`src/rtl/minibyte_mem_arbiter_if.sv`:
```
// Request/response bundle between the two Minibyte requesters (CPU, debug port) and the arbiter.
// master = requester side, slave = arbiter side.
interface minibyte_mem_arbiter_if;
  logic       cpu_req;
  logic       cpu_we;
  logic [7:0] cpu_addr;
  logic [7:0] cpu_wdata;
  logic [7:0] cpu_rdata;
  logic       cpu_ack;
  logic       dbg_req;
  logic       dbg_we;
  logic [7:0] dbg_addr;
  logic [7:0] dbg_wdata;
  logic [7:0] dbg_rdata;
  logic       dbg_ack;

  modport master (
    output cpu_req, cpu_we, cpu_addr, cpu_wdata,
    input  cpu_rdata, cpu_ack,
    output dbg_req, dbg_we, dbg_addr, dbg_wdata,
    input  dbg_rdata, dbg_ack
  );

  modport slave (
    input  cpu_req, cpu_we, cpu_addr, cpu_wdata,
    output cpu_rdata, cpu_ack,
    input  dbg_req, dbg_we, dbg_addr, dbg_wdata,
    output dbg_rdata, dbg_ack
  );
endinterface

```
`src/rtl/minibyte_mem_arbiter.sv`:
```
// Round-robin arbiter sharing the Minibyte memory map (ROM, RAM, output port) between CPU and debug port.
// Every access runs a fixed wait-state window and returns a single-cycle ack.
//
//   state    | meaning
//   S_IDLE   | waiting for a request; grants and latches the winner's command
//   S_ACCESS | WAIT_STATES+1 cycles driving the latched address; region action on the last one
//   S_RESP   | one-cycle ack to the owner
module minibyte_mem_arbiter #(
  parameter int unsigned WAIT_STATES   = 1,
  parameter logic [7:0]  OUT_PORT_ADDR = 8'h40
) (
  input  logic                          clk,
  input  logic                          rst,
  minibyte_mem_arbiter_if.slave         req_if,
  output logic [4:0]                    rom_addr_o,
  input  logic [7:0]                    rom_data_i,
  output logic [4:0]                    ram_addr_o,
  output logic                          ram_we_o,
  output logic [7:0]                    ram_wdata_o,
  input  logic [7:0]                    ram_rdata_i,
  output logic [7:0]                    out_port_o,
  output logic                          busy_o,
  output logic                          owner_o
);

  typedef enum logic [1:0] {
    S_IDLE   = 2'd0,
    S_ACCESS = 2'd1,
    S_RESP   = 2'd2
  } state_t;

  localparam logic [2:0] WAIT_CNT = 3'(WAIT_STATES);

  state_t     state_q, state_d;
  logic       owner_q, owner_d;
  logic       last_owner_q, last_owner_d;
  logic       we_q, we_d;
  logic [7:0] addr_q, addr_d;
  logic [7:0] wdata_q, wdata_d;
  logic [2:0] cnt_q, cnt_d;
  logic [7:0] cpu_rdata_q, cpu_rdata_d;
  logic [7:0] dbg_rdata_q, dbg_rdata_d;
  logic [7:0] out_port_q, out_port_d;

  logic       grant_dbg;
  logic       final_cycle;
  logic       hit_out, hit_rom, hit_ram;
  logic [7:0] rd_val;

  // Output port decode wins so a relocated OUT_PORT_ADDR can shadow ROM/RAM.
  always_comb begin
    hit_out = (addr_q == OUT_PORT_ADDR);
    hit_rom = !hit_out && (addr_q < 8'h20);
    hit_ram = !hit_out && (addr_q[7:5] == 3'b001);
    rd_val  = 8'h00;
    if (hit_out)      rd_val = out_port_q;
    else if (hit_rom) rd_val = rom_data_i;
    else if (hit_ram) rd_val = ram_rdata_i;
  end

  assign grant_dbg   = (req_if.cpu_req && req_if.dbg_req) ? ~last_owner_q : req_if.dbg_req;
  assign final_cycle = (state_q == S_ACCESS) && (cnt_q == 3'd0);

  always_ff @(posedge clk or posedge rst) begin
    if (rst) begin
      state_q      <= S_IDLE;
      owner_q      <= 1'b0;
      last_owner_q <= 1'b1;
      we_q         <= 1'b0;
      addr_q       <= 8'h00;
      wdata_q      <= 8'h00;
      cnt_q        <= 3'd0;
      cpu_rdata_q  <= 8'h00;
      dbg_rdata_q  <= 8'h00;
      out_port_q   <= 8'h00;
    end else begin
      state_q      <= state_d;
      owner_q      <= owner_d;
      last_owner_q <= last_owner_d;
      we_q         <= we_d;
      addr_q       <= addr_d;
      wdata_q      <= wdata_d;
      cnt_q        <= cnt_d;
      cpu_rdata_q  <= cpu_rdata_d;
      dbg_rdata_q  <= dbg_rdata_d;
      out_port_q   <= out_port_d;
    end
  end

  always_comb begin
    state_d      = state_q;
    owner_d      = owner_q;
    last_owner_d = last_owner_q;
    we_d         = we_q;
    addr_d       = addr_q;
    wdata_d      = wdata_q;
    cnt_d        = cnt_q;
    cpu_rdata_d  = cpu_rdata_q;
    dbg_rdata_d  = dbg_rdata_q;
    out_port_d   = out_port_q;
    case (state_q)
      S_IDLE: begin
        if (req_if.cpu_req || req_if.dbg_req) begin
          owner_d = grant_dbg;
          we_d    = grant_dbg ? req_if.dbg_we    : req_if.cpu_we;
          addr_d  = grant_dbg ? req_if.dbg_addr  : req_if.cpu_addr;
          wdata_d = grant_dbg ? req_if.dbg_wdata : req_if.cpu_wdata;
          cnt_d   = WAIT_CNT;
          state_d = S_ACCESS;
        end
      end
      S_ACCESS: begin
        if (cnt_q == 3'd0) begin
          if (!we_q) begin
            if (owner_q) dbg_rdata_d = rd_val;
            else         cpu_rdata_d = rd_val;
          end else if (hit_out) begin
            out_port_d = wdata_q;
          end
          last_owner_d = owner_q;
          state_d      = S_RESP;
        end else begin
          cnt_d = cnt_q - 3'd1;
        end
      end
      S_RESP:  state_d = S_IDLE;
      default: state_d = S_IDLE;
    endcase
  end

  assign req_if.cpu_ack   = (state_q == S_RESP) && !owner_q;
  assign req_if.dbg_ack   = (state_q == S_RESP) &&  owner_q;
  assign req_if.cpu_rdata = cpu_rdata_q;
  assign req_if.dbg_rdata = dbg_rdata_q;

  assign rom_addr_o  = addr_q[4:0];
  assign ram_addr_o  = addr_q[4:0];
  assign ram_wdata_o = wdata_q;
  assign ram_we_o    = final_cycle && we_q && hit_ram;
  assign out_port_o  = out_port_q;
  assign busy_o      = (state_q != S_IDLE);
  assign owner_o     = owner_q;

endmodule

```
`src/flat_wrapper.sv`:
```
// flat-port wrapper written by rule: the top's interface ports become plain ports
module minibyte_mem_arbiter_flat 
#(
  parameter int unsigned WAIT_STATES   = 1,
  parameter logic [7:0]  OUT_PORT_ADDR = 8'h40
)
  (clk, rst, rom_addr_o, rom_data_i, ram_addr_o, ram_we_o, ram_wdata_o, ram_rdata_i, out_port_o, busy_o, owner_o, req_if_cpu_req, req_if_cpu_we, req_if_cpu_addr, req_if_cpu_wdata, req_if_cpu_rdata, req_if_cpu_ack, req_if_dbg_req, req_if_dbg_we, req_if_dbg_addr, req_if_dbg_wdata, req_if_dbg_rdata, req_if_dbg_ack);
  minibyte_mem_arbiter_if req_if_i ();
  input  logic clk;
  input  logic rst;
  output logic [4:0] rom_addr_o;
  input  logic [7:0] rom_data_i;
  output logic [4:0] ram_addr_o;
  output logic ram_we_o;
  output logic [7:0] ram_wdata_o;
  input  logic [7:0] ram_rdata_i;
  output logic [7:0] out_port_o;
  output logic busy_o;
  output logic owner_o;
  input wire logic [$bits(req_if_i.cpu_req)-1:0] req_if_cpu_req;
  input wire logic [$bits(req_if_i.cpu_we)-1:0] req_if_cpu_we;
  input wire logic [$bits(req_if_i.cpu_addr)-1:0] req_if_cpu_addr;
  input wire logic [$bits(req_if_i.cpu_wdata)-1:0] req_if_cpu_wdata;
  output wire logic [$bits(req_if_i.cpu_rdata)-1:0] req_if_cpu_rdata;
  output wire logic [$bits(req_if_i.cpu_ack)-1:0] req_if_cpu_ack;
  input wire logic [$bits(req_if_i.dbg_req)-1:0] req_if_dbg_req;
  input wire logic [$bits(req_if_i.dbg_we)-1:0] req_if_dbg_we;
  input wire logic [$bits(req_if_i.dbg_addr)-1:0] req_if_dbg_addr;
  input wire logic [$bits(req_if_i.dbg_wdata)-1:0] req_if_dbg_wdata;
  output wire logic [$bits(req_if_i.dbg_rdata)-1:0] req_if_dbg_rdata;
  output wire logic [$bits(req_if_i.dbg_ack)-1:0] req_if_dbg_ack;
  assign req_if_i.cpu_req = req_if_cpu_req;
  assign req_if_i.cpu_we = req_if_cpu_we;
  assign req_if_i.cpu_addr = req_if_cpu_addr;
  assign req_if_i.cpu_wdata = req_if_cpu_wdata;
  assign req_if_cpu_rdata = req_if_i.cpu_rdata;
  assign req_if_cpu_ack = req_if_i.cpu_ack;
  assign req_if_i.dbg_req = req_if_dbg_req;
  assign req_if_i.dbg_we = req_if_dbg_we;
  assign req_if_i.dbg_addr = req_if_dbg_addr;
  assign req_if_i.dbg_wdata = req_if_dbg_wdata;
  assign req_if_dbg_rdata = req_if_i.dbg_rdata;
  assign req_if_dbg_ack = req_if_i.dbg_ack;
  minibyte_mem_arbiter #(.WAIT_STATES(WAIT_STATES), .OUT_PORT_ADDR(OUT_PORT_ADDR)) u_core (.clk(clk), .rst(rst), .req_if(req_if_i), .rom_addr_o(rom_addr_o), .rom_data_i(rom_data_i), .ram_addr_o(ram_addr_o), .ram_we_o(ram_we_o), .ram_wdata_o(ram_wdata_o), .ram_rdata_i(ram_rdata_i), .out_port_o(out_port_o), .busy_o(busy_o), .owner_o(owner_o));
endmodule
```
`config.mk`:
```
export PLATFORM = asap7
export DESIGN_NAME = minibyte_mem_arbiter_flat
export DESIGN_NICKNAME = d
export VERILOG_FILES = /design/src/rtl/minibyte_mem_arbiter_if.sv /design/src/rtl/minibyte_mem_arbiter.sv /design/src/flat_wrapper.sv
export SDC_FILE = /design/constraint.sdc
export NUM_CORES = 1
export LEC_CHECK = 0
export CAP_MARGIN = 20
export CORE_ASPECT_RATIO = 1.5
export CORE_MARGIN = 2
export CORE_UTILIZATION = 50
export CORNER = BC
export DETAILED_ROUTE_END_ITERATION = 16
export DONT_BUFFER_PORTS = 1
export GPL_ROUTABILITY_DRIVEN = 0
export GPL_TIMING_DRIVEN = 1
export PLACE_DENSITY = 0.78
export SLEW_MARGIN = 20
export SYNTH_ARGS = -nofsm -noshare
export SYNTH_HDL_FRONTEND = slang
export SYNTH_SLANG_ARGS = --single-unit
```
`constraint.sdc`:
```
# times in ps, capacitances in fF
create_clock -name clk -period 290 [get_ports clk]
set_clock_uncertainty 5 [all_clocks]
set_input_delay 29 -clock clk [delete_from_list [all_inputs] [get_ports clk]]
set_output_delay 29 -clock clk [all_outputs]
set_load 2 [all_outputs]
```
`asap7_excerpts/config.mk`:
```
# From asap7/config.mk (excerpt)
# A value set with ?= is a default, which the design's own settings replace.
export DONT_USE_CELLS          = *x1p*_ASAP7* *xp*_ASAP7*
export DONT_USE_CELLS          += SDF* ICG*
export IO_PLACER_H             ?= M4
export IO_PLACER_V             ?= M5
export PLACE_DENSITY ?= 0.60
export MIN_ROUTING_LAYER       ?= M2
export MIN_CLK_ROUTING_LAYER   ?= M4
export MAX_ROUTING_LAYER       ?= M7
```
`asap7_excerpts/tech.lef`:
```
# From asap7/lef/asap7_tech_1x_201209.lef (excerpt)
LAYER M2
  TYPE ROUTING ;
  DIRECTION HORIZONTAL ;
  WIDTH 0.018 ;
  PITCH 0.045 0.036 ;
END M2
LAYER M3
  TYPE ROUTING ;
  DIRECTION VERTICAL ;
  PITCH 0.036 ;
  WIDTH 0.018 ;
END M3
LAYER M4
  TYPE ROUTING ;
  DIRECTION HORIZONTAL ;
  PITCH 0.048 ;
  WIDTH 0.024 ;
END M4
LAYER M5
  TYPE ROUTING ;
  DIRECTION VERTICAL ;
  PITCH 0.048 ;
  WIDTH 0.024 ;
END M5
LAYER M6
  TYPE ROUTING ;
  DIRECTION HORIZONTAL ;
  PITCH 0.064 ;
  WIDTH 0.032 ;
END M6
LAYER M7
  TYPE ROUTING ;
  DIRECTION VERTICAL ;
  PITCH 0.064 ;
  WIDTH 0.032 ;
  TYPE ROUTING ;
  DIRECTION VERTICAL ;
END M7
# From asap7/lef/asap7sc7p5t_28_R_1x_220121a.lef (excerpt)
SITE asap7sc7p5t
  CLASS CORE ;
  SIZE 0.054 BY 0.270 ;
END asap7sc7p5t
```
`asap7_excerpts/setRC.tcl`:
```
# From asap7/setRC.tcl (excerpt)
# kohm/um and fF/um, for estimates until the routed wires are extracted.
set_layer_rc -layer M2 -resistance 4.62311E-02 -capacitance 1.84542E-01
set_layer_rc -layer M3 -resistance 3.63251E-02 -capacitance 1.53955E-01
set_layer_rc -layer M4 -resistance 2.03083E-02 -capacitance 1.89434E-01
set_layer_rc -layer M5 -resistance 1.93005E-02 -capacitance 1.71593E-01
set_layer_rc -layer M6 -resistance 1.18619E-02 -capacitance 1.76146E-01
set_layer_rc -layer M7 -resistance 1.25311E-02 -capacitance 1.47030E-01
set_wire_rc -signal -resistance 3.23151E-02 -capacitance 1.73323E-01
set_wire_rc -clock -resistance 5.13971E-02 -capacitance 1.44549E-01
```
`asap7_excerpts/cells.lib`:
```
/* An excerpt, not the whole library; the values are those that the flow read. It holds, for a
   selection of cell families, the type with the most instances after synthesis (run 1). Some cells
   of the worst setup path after synthesis (run 1) are included. Some of that path's arcs have their
   delay table, in full. Units and nominal conditions, the same in each file, are given once.
   Everything else is left out. */
/* asap7/lib/NLDM/asap7sc7p5t_AO_RVT_FF_nldm_211120.lib.gz */
library (asap7sc7p5t_AO_RVT_FF_nldm_211120) {
  delay_model : table_lookup;
  capacitive_load_unit (1,ff);
  leakage_power_unit : "1pW";
  time_unit : "1ps";
  voltage_unit : "1V";
  nom_temperature : 0;
  nom_voltage : 0.77;
  operating_conditions (PVT_0P77V_0C) {
    process : 1;
    temperature : 0;
    voltage : 0.77;
  }
  lu_table_template (delay_template_7x7_x1) {
    variable_1 : input_net_transition;
    variable_2 : total_output_net_capacitance;
  }
  cell (AO21x1_ASAP7_75t_R) {
    area : 0.08748;
    leakage_power () {
      value : 82.0151;
    }
    pin (Y) {
      direction : output;
      function : "(A1 * A2) + (B)";
      max_capacitance : 46.08;
      timing () {
        related_pin : "A2";
        timing_sense : positive_unate;
        timing_type : combinational;
        cell_rise (delay_template_7x7_x1) {
          index_1 ("5, 10, 20, 40, 80, 160, 320");
          index_2 ("0.72, 1.44, 2.88, 5.76, 11.52, 23.04, 46.08");
          values ( \
            "12.3905, 14.6609, 18.7278, 26.4243, 41.5564, 71.7318, 132", \
            "13.773, 16.0403, 20.1113, 27.8128, 42.9539, 73.1253, 133.401", \
            "15.9433, 18.2661, 22.3658, 30.0145, 45.1426, 75.31, 135.583", \
            "18.6427, 20.9522, 25.113, 32.9493, 48.1292, 78.3025, 138.572", \
            "22.2918, 24.644, 28.7704, 36.5386, 51.8416, 82.3442, 142.557", \
            "26.7957, 29.3292, 33.5759, 41.3537, 56.4963, 86.8103, 147.537", \
            "31.6977, 34.6586, 39.2014, 47.1008, 62.3716, 92.7601, 153.257" \
          );
        }
      }
    }
    pin (A1) {
      direction : input;
      capacitance : 0.620008;
      rise_capacitance : 0.620008;
      fall_capacitance : 0.611597;
    }
    pin (A2) {
      direction : input;
      capacitance : 0.634173;
      rise_capacitance : 0.634173;
      fall_capacitance : 0.634001;
    }
    pin (B) {
      direction : input;
      capacitance : 0.634463;
      rise_capacitance : 0.626818;
      fall_capacitance : 0.634463;
    }
  }
}
/* asap7/lib/NLDM/asap7sc7p5t_INVBUF_RVT_FF_nldm_220122.lib.gz */
library (asap7sc7p5t_INVBUF_RVT_FF_nldm_211120) {
  lu_table_template (delay_template_7x7_x1) {
    variable_1 : input_net_transition;
    variable_2 : total_output_net_capacitance;
  }
  cell (BUFx6f_ASAP7_75t_R) {
    area : 0.1458;
    pin (Y) {
      direction : output;
      function : "A";
      max_capacitance : 184.32;
      timing () {
        related_pin : "A";
        timing_sense : positive_unate;
        timing_type : combinational;
        cell_rise (delay_template_7x7_x1) {
          index_1 ("5, 10, 20, 40, 80, 160, 320");
          index_2 ("2.88, 5.76, 11.52, 23.04, 46.08, 92.16, 184.32");
          values ( \
            "11.1796, 12.8783, 15.8158, 21.211, 31.6714, 52.4367, 93.878", \
            "12.7552, 14.4453, 17.3573, 22.7503, 33.1754, 54.0266, 95.4381", \
            "15.2904, 17.0001, 19.9247, 25.3504, 35.7968, 56.5456, 97.9057", \
            "18.7636, 20.5212, 23.5191, 28.9429, 39.4394, 60.216, 101.649", \
            "23.2679, 25.1298, 28.2278, 33.6601, 44.03, 64.9119, 106.453", \
            "28.7549, 30.8306, 34.1025, 39.6278, 50.11, 70.8639, 112.367", \
            "34.8474, 37.2272, 40.9109, 46.8083, 57.3144, 77.7961, 119.399" \
          );
        }
      }
    }
    pin (A) {
      direction : input;
      capacitance : 1.33316;
      rise_capacitance : 1.33316;
      fall_capacitance : 1.32962;
    }
  }
  cell (INVx1_ASAP7_75t_R) {
    area : 0.04374;
    leakage_power () {
      value : 32.6162;
    }
    pin (Y) {
      direction : output;
      function : "!A";
      max_capacitance : 46.08;
    }
    pin (A) {
      direction : input;
      capacitance : 0.683716;
      rise_capacitance : 0.683678;
      fall_capacitance : 0.683716;
    }
  }
}
/* asap7/lib/NLDM/asap7sc7p5t_OA_RVT_FF_nldm_211120.lib.gz */
library (asap7sc7p5t_OA_RVT_FF_nldm_211120) {
  cell (OA21x2_ASAP7_75t_R) {
    area : 0.10206;
    leakage_power () {
      value : 118.393;
    }
    pin (Y) {
      direction : output;
      function : "(A1 * B) + (A2 * B)";
      max_capacitance : 92.16;
    }
    pin (A1) {
      direction : input;
      capacitance : 0.618357;
      rise_capacitance : 0.61012;
      fall_capacitance : 0.618357;
    }
    pin (A2) {
      direction : input;
      capacitance : 0.64849;
      rise_capacitance : 0.64849;
      fall_capacitance : 0.648421;
    }
    pin (B) {
      direction : input;
      capacitance : 0.636321;
      rise_capacitance : 0.636321;
      fall_capacitance : 0.629252;
    }
  }
}
/* asap7/lib/NLDM/asap7sc7p5t_SEQ_RVT_FF_nldm_220123.lib */
library (asap7sc7p5t_SEQ_RVT_FF_nldm_220123) {
  cell (DFFASRHQNx1_ASAP7_75t_R) {
    area : 0.37908;
    leakage_power () {
      value : 190.671;
    }
    pin (QN) {
      direction : output;
      function : "IQN";
      max_capacitance : 46.08;
    }
    pin (CLK) {
      direction : input;
      capacitance : 0.503152;
      rise_capacitance : 0.503152;
      fall_capacitance : 0.502958;
    }
    pin (D) {
      direction : input;
      capacitance : 0.623429;
      rise_capacitance : 0.623429;
      fall_capacitance : 0.620511;
    }
    pin (RESETN) {
      direction : input;
      capacitance : 0.802909;
      rise_capacitance : 0.802909;
      fall_capacitance : 0.800303;
    }
    pin (SETN) {
      direction : input;
      capacitance : 1.16446;
      rise_capacitance : 1.16211;
      fall_capacitance : 1.16446;
    }
    ff (IQN,IQNN) {
      clear : "!SETN";
      clocked_on : "CLK";
      next_state : "!D";
      preset : "!RESETN";
    }
  }
}
```
After elaboration in Yosys (flattened, before gate mapping)

Cells that the tools add are included.
W data, S select, Z words.

Flip-flop bits (word level): 48
Bits in latches: 0
Bits in writable memories: 0
ROM bits: 0
Bits of input ports: 54
Output and inout port bits: 47
Word-level logic and storage cells: 57
Memories kept: 0

$add $sub $neg: 1
Multipliers: 0
Divide/modulo/power cells: 0
$lt $le $gt $ge: 1
Equal/unequal tests: 7
Shift-type cells: 0
Mux-type cells: 13
Bitwise logic cells: 3
Reduce and logical (&&, ||, !) cells: 22

Operators with widths:

| kind                  | count |
|---|---|
| $mux W8               | 5 |
| $reduce_and A4 Y1     | 3 |
| $eq A8 B7 Y1 const B  | 1 |
| $logic_and A1 B1 Y1   | 8 |
| $lt A8 B6 Y1 const B  | 1 |
| $mux W3               | 2 |
| $pmux W3 S2           | 1 |
| $reduce_and A2 Y1     | 3 |
| $mux W2               | 2 |
| $ne A2 B2 Y1 const B  | 2 |
| $pmux W2 S2           | 1 |
| $reduce_bool A2 Y1    | 2 |
| $eq A3 B1 Y1 const B  | 1 |
| $logic_not A3 Y1      | 1 |
| $not A1 Y1            | 3 |
| $reduce_and A3 Y1     | 1 |
| $sub A3 B1 Y3 const B | 1 |
| $eq A2 B1 Y1 const B  | 1 |
| $eq A2 B2 Y1 const B  | 1 |
| $logic_not A1 Y1      | 2 |
| $logic_not A2 Y1      | 1 |
| $mux W1               | 2 |
| $ne A2 B1 Y1 const B  | 1 |
| $logic_or A1 B1 Y1    | 1 |

Longest topological paths before layout

Gate-level depths: netlist (run 1).

Word-level depth: 6
Mapped depth: 6
Mapped depth without buffers: 4

Worst setup path after synthesis (run 1)

Ideal clock, no wire load.

Kind: flip-flop to flip-flop
Start: register u_core.cnt_q[2]
End: register u_core.cpu_rdata_q[0], in the netlist u_core.req_if.cpu_rdata[0]
Library setup time: 14.7 ps
Arrival: 159.5 ps
Data required time: 270.3 ps
Path slack: 110.7 ps
Cell stages (with the launch flop): 7
Path buffers: 2
Clock period less this slack: 179.3 ps
Cells stage by stage: DFFASRHQNx1 -> AND3x2 -> AND4x1 -> BUFx6f -> BUFx6f -> AO21x1 -> OA21x2

Longest elaborated chain between the ends: 2

RTL lines:

| item                        | RTL line                    | source |
|---|---|---|
| from (decl)                 | minibyte_mem_arbiter.sv:40  | `logic [2:0] cnt_q, cnt_d;` |
| from (signal assigned)      | minibyte_mem_arbiter.sv:83  | `cnt_q <= cnt_d;` |
| $logic_not A3 Y1            | minibyte_mem_arbiter.sv:113 | `if (cnt_q == 3'd0) begin` |
| $reduce_and A4 Y1 (no line) | --                          |  |
| to (signal assigned)        | minibyte_mem_arbiter.sv:84  | `cpu_rdata_q <= cpu_rdata_d;` |
| to (decl)                   | minibyte_mem_arbiter.sv:41  | `logic [7:0] cpu_rdata_q, cpu_rdata_d;` |

No other way between the ends.
A chain may end at the register's enable or synchronous reset.

Worst setup path in the final report (run 1)

Start: register u_core.owner_q, in the netlist u_core.owner_o
End: output req_if_dbg_ack

Longest elaborated chain between the ends: 1

RTL lines:

| item                   | RTL line                    | source |
|---|---|---|
| from (decl)            | minibyte_mem_arbiter.sv:35  | `logic owner_q, owner_d;` |
| from (signal assigned) | minibyte_mem_arbiter.sv:78  | `owner_q <= owner_d;` |
| $logic_and A1 B1 Y1    | minibyte_mem_arbiter.sv:132 | `assign req_if.dbg_ack = (state_q == S_RESP) && owner_q;` |
| to (decl)              | flat_wrapper.sv:31          | `output wire logic [$bits(req_if_i.dbg_ack)-1:0] req_if_dbg_ack;` |

No other way between the ends.

Cells and area after synthesis (run 1), for the excerpt's cell types

Instances and area:

| cell type                     | count | area (um2) |
|---|---|---|
| INVx1                         | 49    | 2.143 |
| DFFASRHQNx1                   | 48    | 18.196 |
| AO21x1                        | 26    | 2.274 |
| OA21x2                        | 24    | 2.449 |
| BUFx6f                        | 3     | 0.437 |
| types not in the excerpt (20) | 117   | 13.720 |
| total                         | 267   | 39.220 |

Cell delays on the worst setup path before layout (run 1)

Ideal clock, no wire load.

Kind: flip-flop to flip-flop
Clock arrival at the launching flip-flop: 0.0 ps

Arc by arc:

| cell type   | arc       | edge in and out | input slew (ps) | fanout | load (fF) | cell delay (ps) |
|---|---|---|---|---|---|---|
| DFFASRHQNx1 | CLK to QN | rise to rise    | 0.0             | 4      | 3.08      | 45.5 |
| AND3x2      | A to Y    | rise to rise    | 28.6            | 4      | 2.98      | 28.9 |
| AND4x1      | D to Y    | rise to rise    | 15.3            | 1      | 1.33      | 25.1 |
| BUFx6f      | A to Y    | rise to rise    | 14.6            | 9      | 7.30      | 16.4 |
| BUFx6f      | A to Y    | rise to rise    | 10.8            | 10     | 6.34      | 14.9 |
| AO21x1      | A2 to Y   | rise to rise    | 9.7             | 1      | 0.64      | 13.4 |
| OA21x2      | B to Y    | rise to rise    | 7.7             | 1      | 0.62      | 15.3 |

Arrival: 159.5 ps
Data required time: 270.3 ps
Path slack: 110.7 ps

==> results.txt, run 1 <==
CP endpoint kind = output pin
CP delay by family, top = flip-flops
Min-delay worst type = in2reg
Sequential power share = 38.1%
Hold-critical path depth = 2
Die height = 14.8 um
Yosys cell types = 25
Outcome = complete, no violations
Flop2flop setup slack = 70 ps
RSZ-0062 raised after global routing = false
Sum of negative setup slack = 0 ps
Peak VDD IR = 5.86 mV
I/O pin count = 101
Routed Antenna Nets = 0
Fmax = 4210 MHz
Fillers = 386
CP max FO = 13
Final Hold Fails = 0
Post-synthesis share of cell area spent on xor and xnor gates = 0%
Total power = 1.23 mW
CP max stage delay = 76 ps
Crit path buf inv count = 1
M3 routed WL = 430 um
Avg Cell Area, Syn = 0.147 um^2
Sw Share = 42.2%
Worst hold path endpoint = u_core.req_if.dbg_rdata[3]
Crit Path Class = reg2out
Clock Latency Late Sink = 42 ps
Vias per Instance = 6.52
Sequential fraction of the synthesis area = 46.4%
Clock Root Buffer = BUFx2
M4 Routed Length = 155 um
Yosys reg bits = 48
CTS sink cnt = 48
Setup bufs post-CTS = 0
Commonest non-fill, non-tap cells in the layout = 56 x BUFx2, 49 x INVx1, 48 x DFFASRHQNx1, 48 x TIEHIx1, 26 x AO21x1
Pwr dens = 26600 mW/mm^2
Logic pwr share = 49.9%
Slew headroom = 58.9%
Critical path's slowest cell = DFFASRHQNx1
HPWL after DPL = 728 um
R2r startpoint = u_core.last_owner_q
Mapped Cells = 267
Tightest Pin Transition = 132 ps
Gr usage total = 6.74%
Dominant cell type by area after synthesis = DFFASRHQNx1
Final period util = 81.8%
First-pass GRT wire length = 1420 um
Die footprint = 167 um^2
Fraction of the mapped netlist area in simple logic gates = 6.32%
# resized after CTS = 0
Clock Pin Slew Worst Setup and Hold Paths = 32 ps
Share of layout cells above drive strength 1 = 36.2%
CTS max path bufs = 2
Routed wire length = 925 um
Antenna diodes = 0
Initial DRC count = 77
Most common cell after layout, fill and taps aside = BUFx2
Ys Warns = 1
Hold_sp = ram_rdata_i[3]
Starting Density = 52.3%
Mapped Area = 39.2 um^2
NetSw = 519 uW
Vias = 2798
Adder-Cell Fraction of Synth Area = 0%
Site row count = 39
Maxcap violations = 0
WL/cell = 2.16 um
Reg-to-Reg End = u_core.addr_q[6]
Core ar. = 75.1 um^2
Vias in the first global route = 2663
Max H-tree Level = 2
Synth-to-layout area growth = 18.2%
Pleak = 19.6 nW
Reg2Reg Depth = 5
Required time of the critical path = 256 ps
Minimum clock period = 237 ps
DRT Pass-1 Iters = 4
CP cell instances = INVx1, AND3x1
TritonCTS clock tree = done
DRT M2 WL = 270 um
Top post-synthesis cells by area = DFFASRHQNx1 46%, AOI211x1 7.6%, OA21x2 6.2%
Critical Path AT = 203 ps
Largest net degree at the start of global routing = 35
CTS Buf Count = 5
Final nets = 404
Share of the synthesized area in the top cell type = 46.4%
Die X = 11.2 um
Compound-Gate Fraction of Synth Area = 36.2%
IO Port Bufs = 0
Internal = 712 uW
Clock power frac = 12.0%
Crit start category = register
Grt ovf = 0
Slew Viols, Final = 0
Final Setup Violations = 0
# DRC = 0
Largest family of logic cells by synthesized area = compound AO/OA/AOI/OAI gates
## repair_timing
item | 4_1_cts | 5_1_grt
endpoints found under the hold margin | 49 | 13
hold buffers | 44 | 7
setup endpoints to repair | 0 | 0
## layer usage
| layer | track usage [%] | part of all wire, % |
|---|---|---|
| M7 | 0 | 0 |
| M6 | 0 | 0 |
| M5 | 2.97 | 7.5 |
| M4 | 4.48 | 17 |
| M3 | 13.2 | 46 |
| M2 | 12.6 | 29 |
## cell type report
cell class              instances  area (um^2)  share of cell area, %
flip-flops and latches         48         18.2                   39.2
multi-input cells             143         16.7                   36.0
repair buffers                 54         4.04                   8.71
well taps                      78         2.27                   4.91
inverters                      50         2.20                   4.75
tie cells                      48         2.10                   4.53
clock buffers                   7        0.773                   1.67
clock inverters                 1        0.102                  0.220
## stage by stage
step / setup WS (ps) / hold slack [ps] / utilization (%) / instance area (um^2) / instances
after floorplan: 111 / 29.3 / - / 41.3 / 314
after global placement: 81.0 / 29.5 / 55.7 / 41.8 / 370
after detailed placement: 77.1 / 30.0 / 55.7 / 41.8 / 370
after CTS: 52.7 / 0.330 / 61.1 / 45.9 / 422
after global routing: 44.6 / 0.116 / 61.8 / 46.4 / 429
final: 52.7 / 2.13 / 61.8 / 46.4 / 429
## sequential cells by signal, summed over array words and instances (netlist names)
name	count
u_core.addr_q	8
u_core.req_if.dbg_rdata	8
u_core.we_q	1
u_core.ram_wdata_o	8
u_core.owner_o	1
u_core.last_owner_q	1
u_core.state_q	2
u_core.cnt_q	3
u_core.req_if.cpu_rdata	8
u_core.out_port_o	8
## Yosys cell counts
master,number
BUFx6f,3
AO21x1,26
OA31x2,2
NAND2x1,4
TIEHIx1,1
OAI21x1,3
INVx1,49
OA211x2,18
INVx2,1
AOI21x1,18
AO222x2,7
AND3x1,5
BUFx2,18
OAI22x1,2
OA21x2,24
DFFASRHQNx1,48
OR3x1,1
NAND2x2,1
AOI211x1,17
AND4x1,3
AND2x2,9
AND2x4,1
AND3x2,1
AND4x2,1
BUFx3,4
## power by group through the flow
| stage | logic, mW | clock network (mW) | registers [mW] |
|---|---|---|---|
| final | 0.615 | 0.148 | 0.469 |
| after detailed placement | 0.575 | 0 | 0.478 |
| after global placement | 0.568 | 0 | 0.476 |
| after floorplan | 0.573 | 0 | 0.461 |
| after CTS | 0.619 | 0.150 | 0.470 |
| after global routing | 0.652 | 0.156 | 0.477 |
## cells by family after synthesis
group	Yosys count
flip-flops	48
AO/OA/AOI/OAI	117
AND/OR/NAND/NOR	26
other	1
buffers and inverters	75
## how the worst max path moves through the flow
stage	from	cells after the start	to	slack, ps
floorplan	u_core.cnt_q[2]	6	u_core.req_if.cpu_rdata[0]	111
global placement	u_core.owner_o	3	u_core.req_if.dbg_rdata[7]	81
detailed placement	u_core.owner_o	3	u_core.req_if.dbg_rdata[7]	77
CTS	u_core.owner_o	2	req_if_dbg_ack	53
global route	u_core.owner_o	2	req_if_dbg_ack	45
finish	u_core.owner_o	2	req_if_dbg_ack	53
(Power assumes the default switching activity.)
==> inputs of run 2 (changes only) <==
--- a/config.mk
+++ b/config.mk
@@ -14,7 +14,7 @@
 export DONT_BUFFER_PORTS = 1
 export GPL_ROUTABILITY_DRIVEN = 0
 export GPL_TIMING_DRIVEN = 1
-export PLACE_DENSITY = 0.78
+export PLACE_DENSITY = 0.8
 export SLEW_MARGIN = 20
 export SYNTH_ARGS = -nofsm -noshare
 export SYNTH_HDL_FRONTEND = slang
==> constraint.sdc (replaced) <==
# times in ps, capacitances in fF
create_clock -name clk -period 215 [get_ports clk]
set_clock_uncertainty 5 [all_clocks]
set_input_delay 21.5 -clock clk [delete_from_list [all_inputs] [get_ports clk]]
set_output_delay 21.5 -clock clk [all_outputs]
set_load 2 [all_outputs]
==> results.txt, run 2 (same netlist as run 1, synthesis figures left out) <==
Crit Path Class = reg2reg
Die height = 14.8 um
IO Port Bufs = 0
Pleak = 21.5 nW
Core ar. = 75.1 um^2
CTS Buf Count = 5
# DRC = 0
Die footprint = 167 um^2
Gr usage total = 6.91%
Final period util = 96.4%
Placed instance count = 375
CP endpoint kind = register
Pwr dens = 36500 mW/mm^2
Outcome = complete, no violations
Routed Antenna Nets = 0
Peak VDD IR = 7.53 mV
Final Util = 64.9%
Crit start category = register
Fmax = 4820 MHz
R2r startpoint = u_core.addr_q[7]
CP max FO = 17
Min-delay worst type = in2async
Flop2flop setup slack = 8 ps
HPWL after DPL = 735 um
Antenna diodes = 0
Sum of negative setup slack = 0 ps
Most common cell after layout, fill and taps aside = BUFx2
CTS sink cnt = 48
Critical Path AT = 232 ps
Clock Pin Slew Worst Setup and Hold Paths = 33 ps
Site row count = 39
Synth-to-layout area growth = 24.1%
Non-filler cells in the finished layout = 461
Commonest non-fill, non-tap cells in the layout = 79 x BUFx2, 49 x INVx1, 48 x DFFASRHQNx1, 48 x TIEHIx1, 26 x AO21x1
Reg-to-Reg End = u_core.req_if.dbg_rdata[0]
Largest net degree at the start of global routing = 26
CTS max path bufs = 2
Final nets = 436
Clock Root Buffer = BUFx2
Vias per Instance = 6.54
Initial DRC count = 58
Die X = 11.2 um
Slew headroom = 78.3%
DRT Pass-1 Iters = 4
Required time of the critical path = 240 ps
Clock Latency Late Sink = 43 ps
Vias = 3014
Max H-tree Level = 2
Minimum clock period = 207 ps
First-pass GRT wire length = 1460 um
Final Hold Fails = 0
TritonCTS clock tree = done
Share of layout cells above drive strength 1 = 41.8%
Vias in the first global route = 2813
Tightest Pin Transition = 69.5 ps
Reg2Reg Depth = 5
WL/cell = 2.06 um
Slew Viols, Final = 0
Starting Density = 52.3%
I/O pin count = 101
Final Setup Violations = 0
Grt ovf = 0
RSZ-0062 raised after global routing = false
Routed wire length = 948 um
Maxcap violations = 0
-- run 2: cell types whose count changed in the layout (fill, tap and decap cells not counted), sizes merged --
cell	change
BUF	+31
INV	+1
-- run 2: layout make-up --
cell class              instances  area (um^2)
clock buffers                   6        0.539
clock inverters                 2        0.175
fillers                       377         26.4
inverters                      50         2.20
multi-input cells             143         16.7
flip-flops and latches         48         18.2
well taps                      78         2.27
tie cells                      48         2.10
repair buffers                 86         6.50
-- run 2: per-stage QoR --
stage,power (mW),instance area [um^2],hold WS [ps],worst slack (ps)
after floorplan,1.40,41.3,21.8,35.7
after global placement,1.42,42.2,20.5,30.8
after detailed placement,1.43,42.2,20.4,28.0
after CTS,1.77,48.6,3.68,3.78
after global routing,1.85,48.7,2.72,1.75
final,1.78,48.7,4.50,7.71
-- run 2: worst max-delay path by stage --
stage                       from                         end  slack (ps)
2_1_floorplan    u_core.cnt_q[2]  u_core.req_if.cpu_rdata[0]          36
3_3_place_gp    u_core.addr_q[1]  u_core.req_if.dbg_rdata[0]          31
3_5_place_dp     u_core.cnt_q[1]  u_core.req_if.cpu_rdata[7]          28
4_1_cts        u_core.state_q[0]                    ram_we_o           4
5_1_grt         u_core.addr_q[7]  u_core.req_if.dbg_rdata[2]           2
6_report        u_core.addr_q[7]  u_core.req_if.dbg_rdata[0]           8
-- run 2: critical path, stage by stage, from the launching register on --
cell         delay, ps
DFFASRHQNx1         56
AND4x1              25
AND4x2              47
AO222x2             27
BUFx2               14
OA21x2              15
-- run 2: report_power, final --
part           total, mW  switching, mW  leakage [nW]  internal, mW
clock network      0.174          0.114         0.500        0.0599
registers          0.624          0.102          5.51         0.523
logic              0.978          0.526          15.5         0.452
-- run 2: what timing repair did --
| action | CTS | global route |
|---|---|---|
| setup buffers | 3 | 1 |
| pin swaps | 0 | 1 |
| gates resized for setup | 1 | 0 |
| hold buffers | 74 | 0 |
| endpoints found under the hold margin | 48 | 0 |
| setup endpoints to repair | 1 | 1 |
| cloned | 0 | 0 |
-- run 2: layer usage --
| layer | wire [um] | vias to the layer above | track usage [%] |
|---|---|---|---|
| M5 | 55 | 0 | 2.83 |
| M1 | - | 1098 | - |
| M7 | 0 | - | 0 |
| M2 | 279 | 1610 | 12.0 |
| M3 | 459 | 245 | 14.2 |
| M6 | 0 | 0 | 0 |
| M4 | 153 | 61 | 4.87 |
==> inputs of run 3 (changes only) <==
--- a/config.mk
+++ b/config.mk
@@ -8,13 +8,13 @@
 export CAP_MARGIN = 20
 export CORE_ASPECT_RATIO = 1.5
 export CORE_MARGIN = 2
-export CORE_UTILIZATION = 50
+export CORE_UTILIZATION = 25
 export CORNER = BC
 export DETAILED_ROUTE_END_ITERATION = 16
 export DONT_BUFFER_PORTS = 1
 export GPL_ROUTABILITY_DRIVEN = 0
 export GPL_TIMING_DRIVEN = 1
-export PLACE_DENSITY = 0.8
+export PLACE_DENSITY = 0.52
 export SLEW_MARGIN = 20
 export SYNTH_ARGS = -nofsm -noshare
 export SYNTH_HDL_FRONTEND = slang
==> results.txt, run 3 (same netlist as run 1, synthesis figures left out) <==
Final period util = 96.3%
RSZ-0062 raised after global routing = false
Non-filler cells in the finished layout = 494
Min-delay worst type = in2async
CP cell instances = AND2x2, OAI21x1, BUFx6f, AOI211x1, BUFx2, AOI21x1, BUFx2
IO Port Bufs = 0
CTS Buf Count = 5
Outcome = complete, no violations
Die X = 14.2 um
Site row count = 56
Die height = 19.3 um
Critical path's slowest cell = DFFASRHQNx1
Fin Hold WS = 0.965 ps
CP delay by family, top = flip-flops
Antenna diodes = 0
Vias in the first global route = 2788
Routed wire length = 1060 um
Placed instance count = 409
Initial DRC count = 55
Slew Viols, Final = 0
Max H-tree Level = 2
Starting Density = 25.6%
Sum of negative setup slack = 0 ps
Crit path launch = u_core.state_q[1]
Minimum clock period = 207 ps
Final Hold Fails = 0
Crit start category = register
Peak VDD IR = 8.47 mV
Worst Slack Setup Final = 7.88 ps
Maxcap violations = 0
Most common cell after layout, fill and taps aside = BUFx2
Share of layout cells above drive strength 1 = 41.6%
CP max stage delay = 60 ps
TritonCTS clock tree = done
Final Setup Violations = 0
CTS sink cnt = 48
Core ar. = 153 um^2
Setup Slack @ Placement = 26.1 ps
Crit Path Class = reg2reg
Commonest non-fill, non-tap cells in the layout = 74 x BUFx2, 49 x INVx1, 48 x DFFASRHQNx1, 48 x TIEHIx1, 26 x AO21x1
Fmax = 4830 MHz
Clock Pin Slew Worst Setup and Hold Paths = 22 ps
Flop2flop setup slack = 8 ps
Largest net degree at the start of global routing = 26
WL/cell = 2.15 um
Slew headroom = 77.4%
Required time of the critical path = 241 ps
I/O pin count = 101
First-pass GRT wire length = 1550 um
Synth-to-layout area growth = 26.8%
Clock Root Buffer = BUFx4
CTS max path bufs = 2
CP endpoint kind = register
R2r startpoint = u_core.state_q[1]
Pwr dens = 36200 mW/mm^2
Critical Path AT = 233 ps
Final nets = 435
# DRC = 0
DRT Pass-1 Iters = 4
Grt ovf = 0
Clock Latency Late Sink = 44 ps
Tightest Pin Transition = 72.3 ps
Routed Antenna Nets = 0
Die footprint = 275 um^2
Pleak = 21.6 nW
CP max FO = 25
Crit path buf inv count = 3
Crit path top cell by count = BUFx2
Vias = 2874
HPWL after DPL = 866 um
Vias per Instance = 5.82
Gr usage total = 4.62%
==> run 3: worst reg2reg max path: cells and delay by family (launching register included) <==
kind	cells	stage delay, ps
AND/OR/NAND/NOR	1	27
flip-flops	1	60
buffers and inverters	3	58
AO/OA/AOI/OAI	3	45
==> run 3: report_power, final <==
part | internal [mW] | switching (mW)
combinational | 0.450 | 0.527
sequential | 0.523 | 0.104
clock | 0.0834 | 0.115
total | 1.06 | 0.745
==> run 3: per-stage QoR <==
| step | power (mW) | util, % | instance area [um^2] |
|---|---|---|---|
| finish | 1.80 | 32.4 | 49.7 |
| global route | 1.88 | 32.4 | 49.7 |
| global placement | 1.45 | 28.1 | 43.2 |
| detailed placement | 1.45 | 28.1 | 43.2 |
| floorplan | 1.40 | - | 41.3 |
| CTS | 1.82 | 32.3 | 49.6 |
==> run 3: metal layers <==
layer / GRT usage [%] / wire length, um / vias up
M5: 2.18 / 82 / 2
M2: 8.02 / 332 / 1537
M3: 9.71 / 518 / 178
M6: 0 / 0 / 0
M7: 0 / 0 / -
M4: 2.64 / 131 / 61
M1: - / - / 1096
==> run 3: worst paths after layout <==
check	to	cells after the start
hold / removal	u_core.cnt_q[1]	4
hold reg to reg	u_core.cnt_q[1]	2
setup reg to reg	u_core.ram_wdata_o[1]	7
min in group clk	u_core.owner_o	4
max in group asynchronous	u_core.last_owner_q	4
setup / recovery	u_core.ram_wdata_o[1]	7
==> run 3: area by class of cell <==
type	count	area, um^2
clock buffer	6	0.685
clock inverter	2	0.175
fill	754	104
inverter	50	2.20
multi-input combinational	143	16.7
sequential	48	18.2
tap	112	3.27
tie	48	2.10
timing repair buffer	85	6.42
==> run 3: what timing repair did <==
action	in CTS	in global routing
setup buffers	2	1
hold buffers	74	0
pin swaps	1	0
resized for setup	1	0
cloned	0	0
hold endpoints to repair	46	0
setup endpoints to repair	1	1
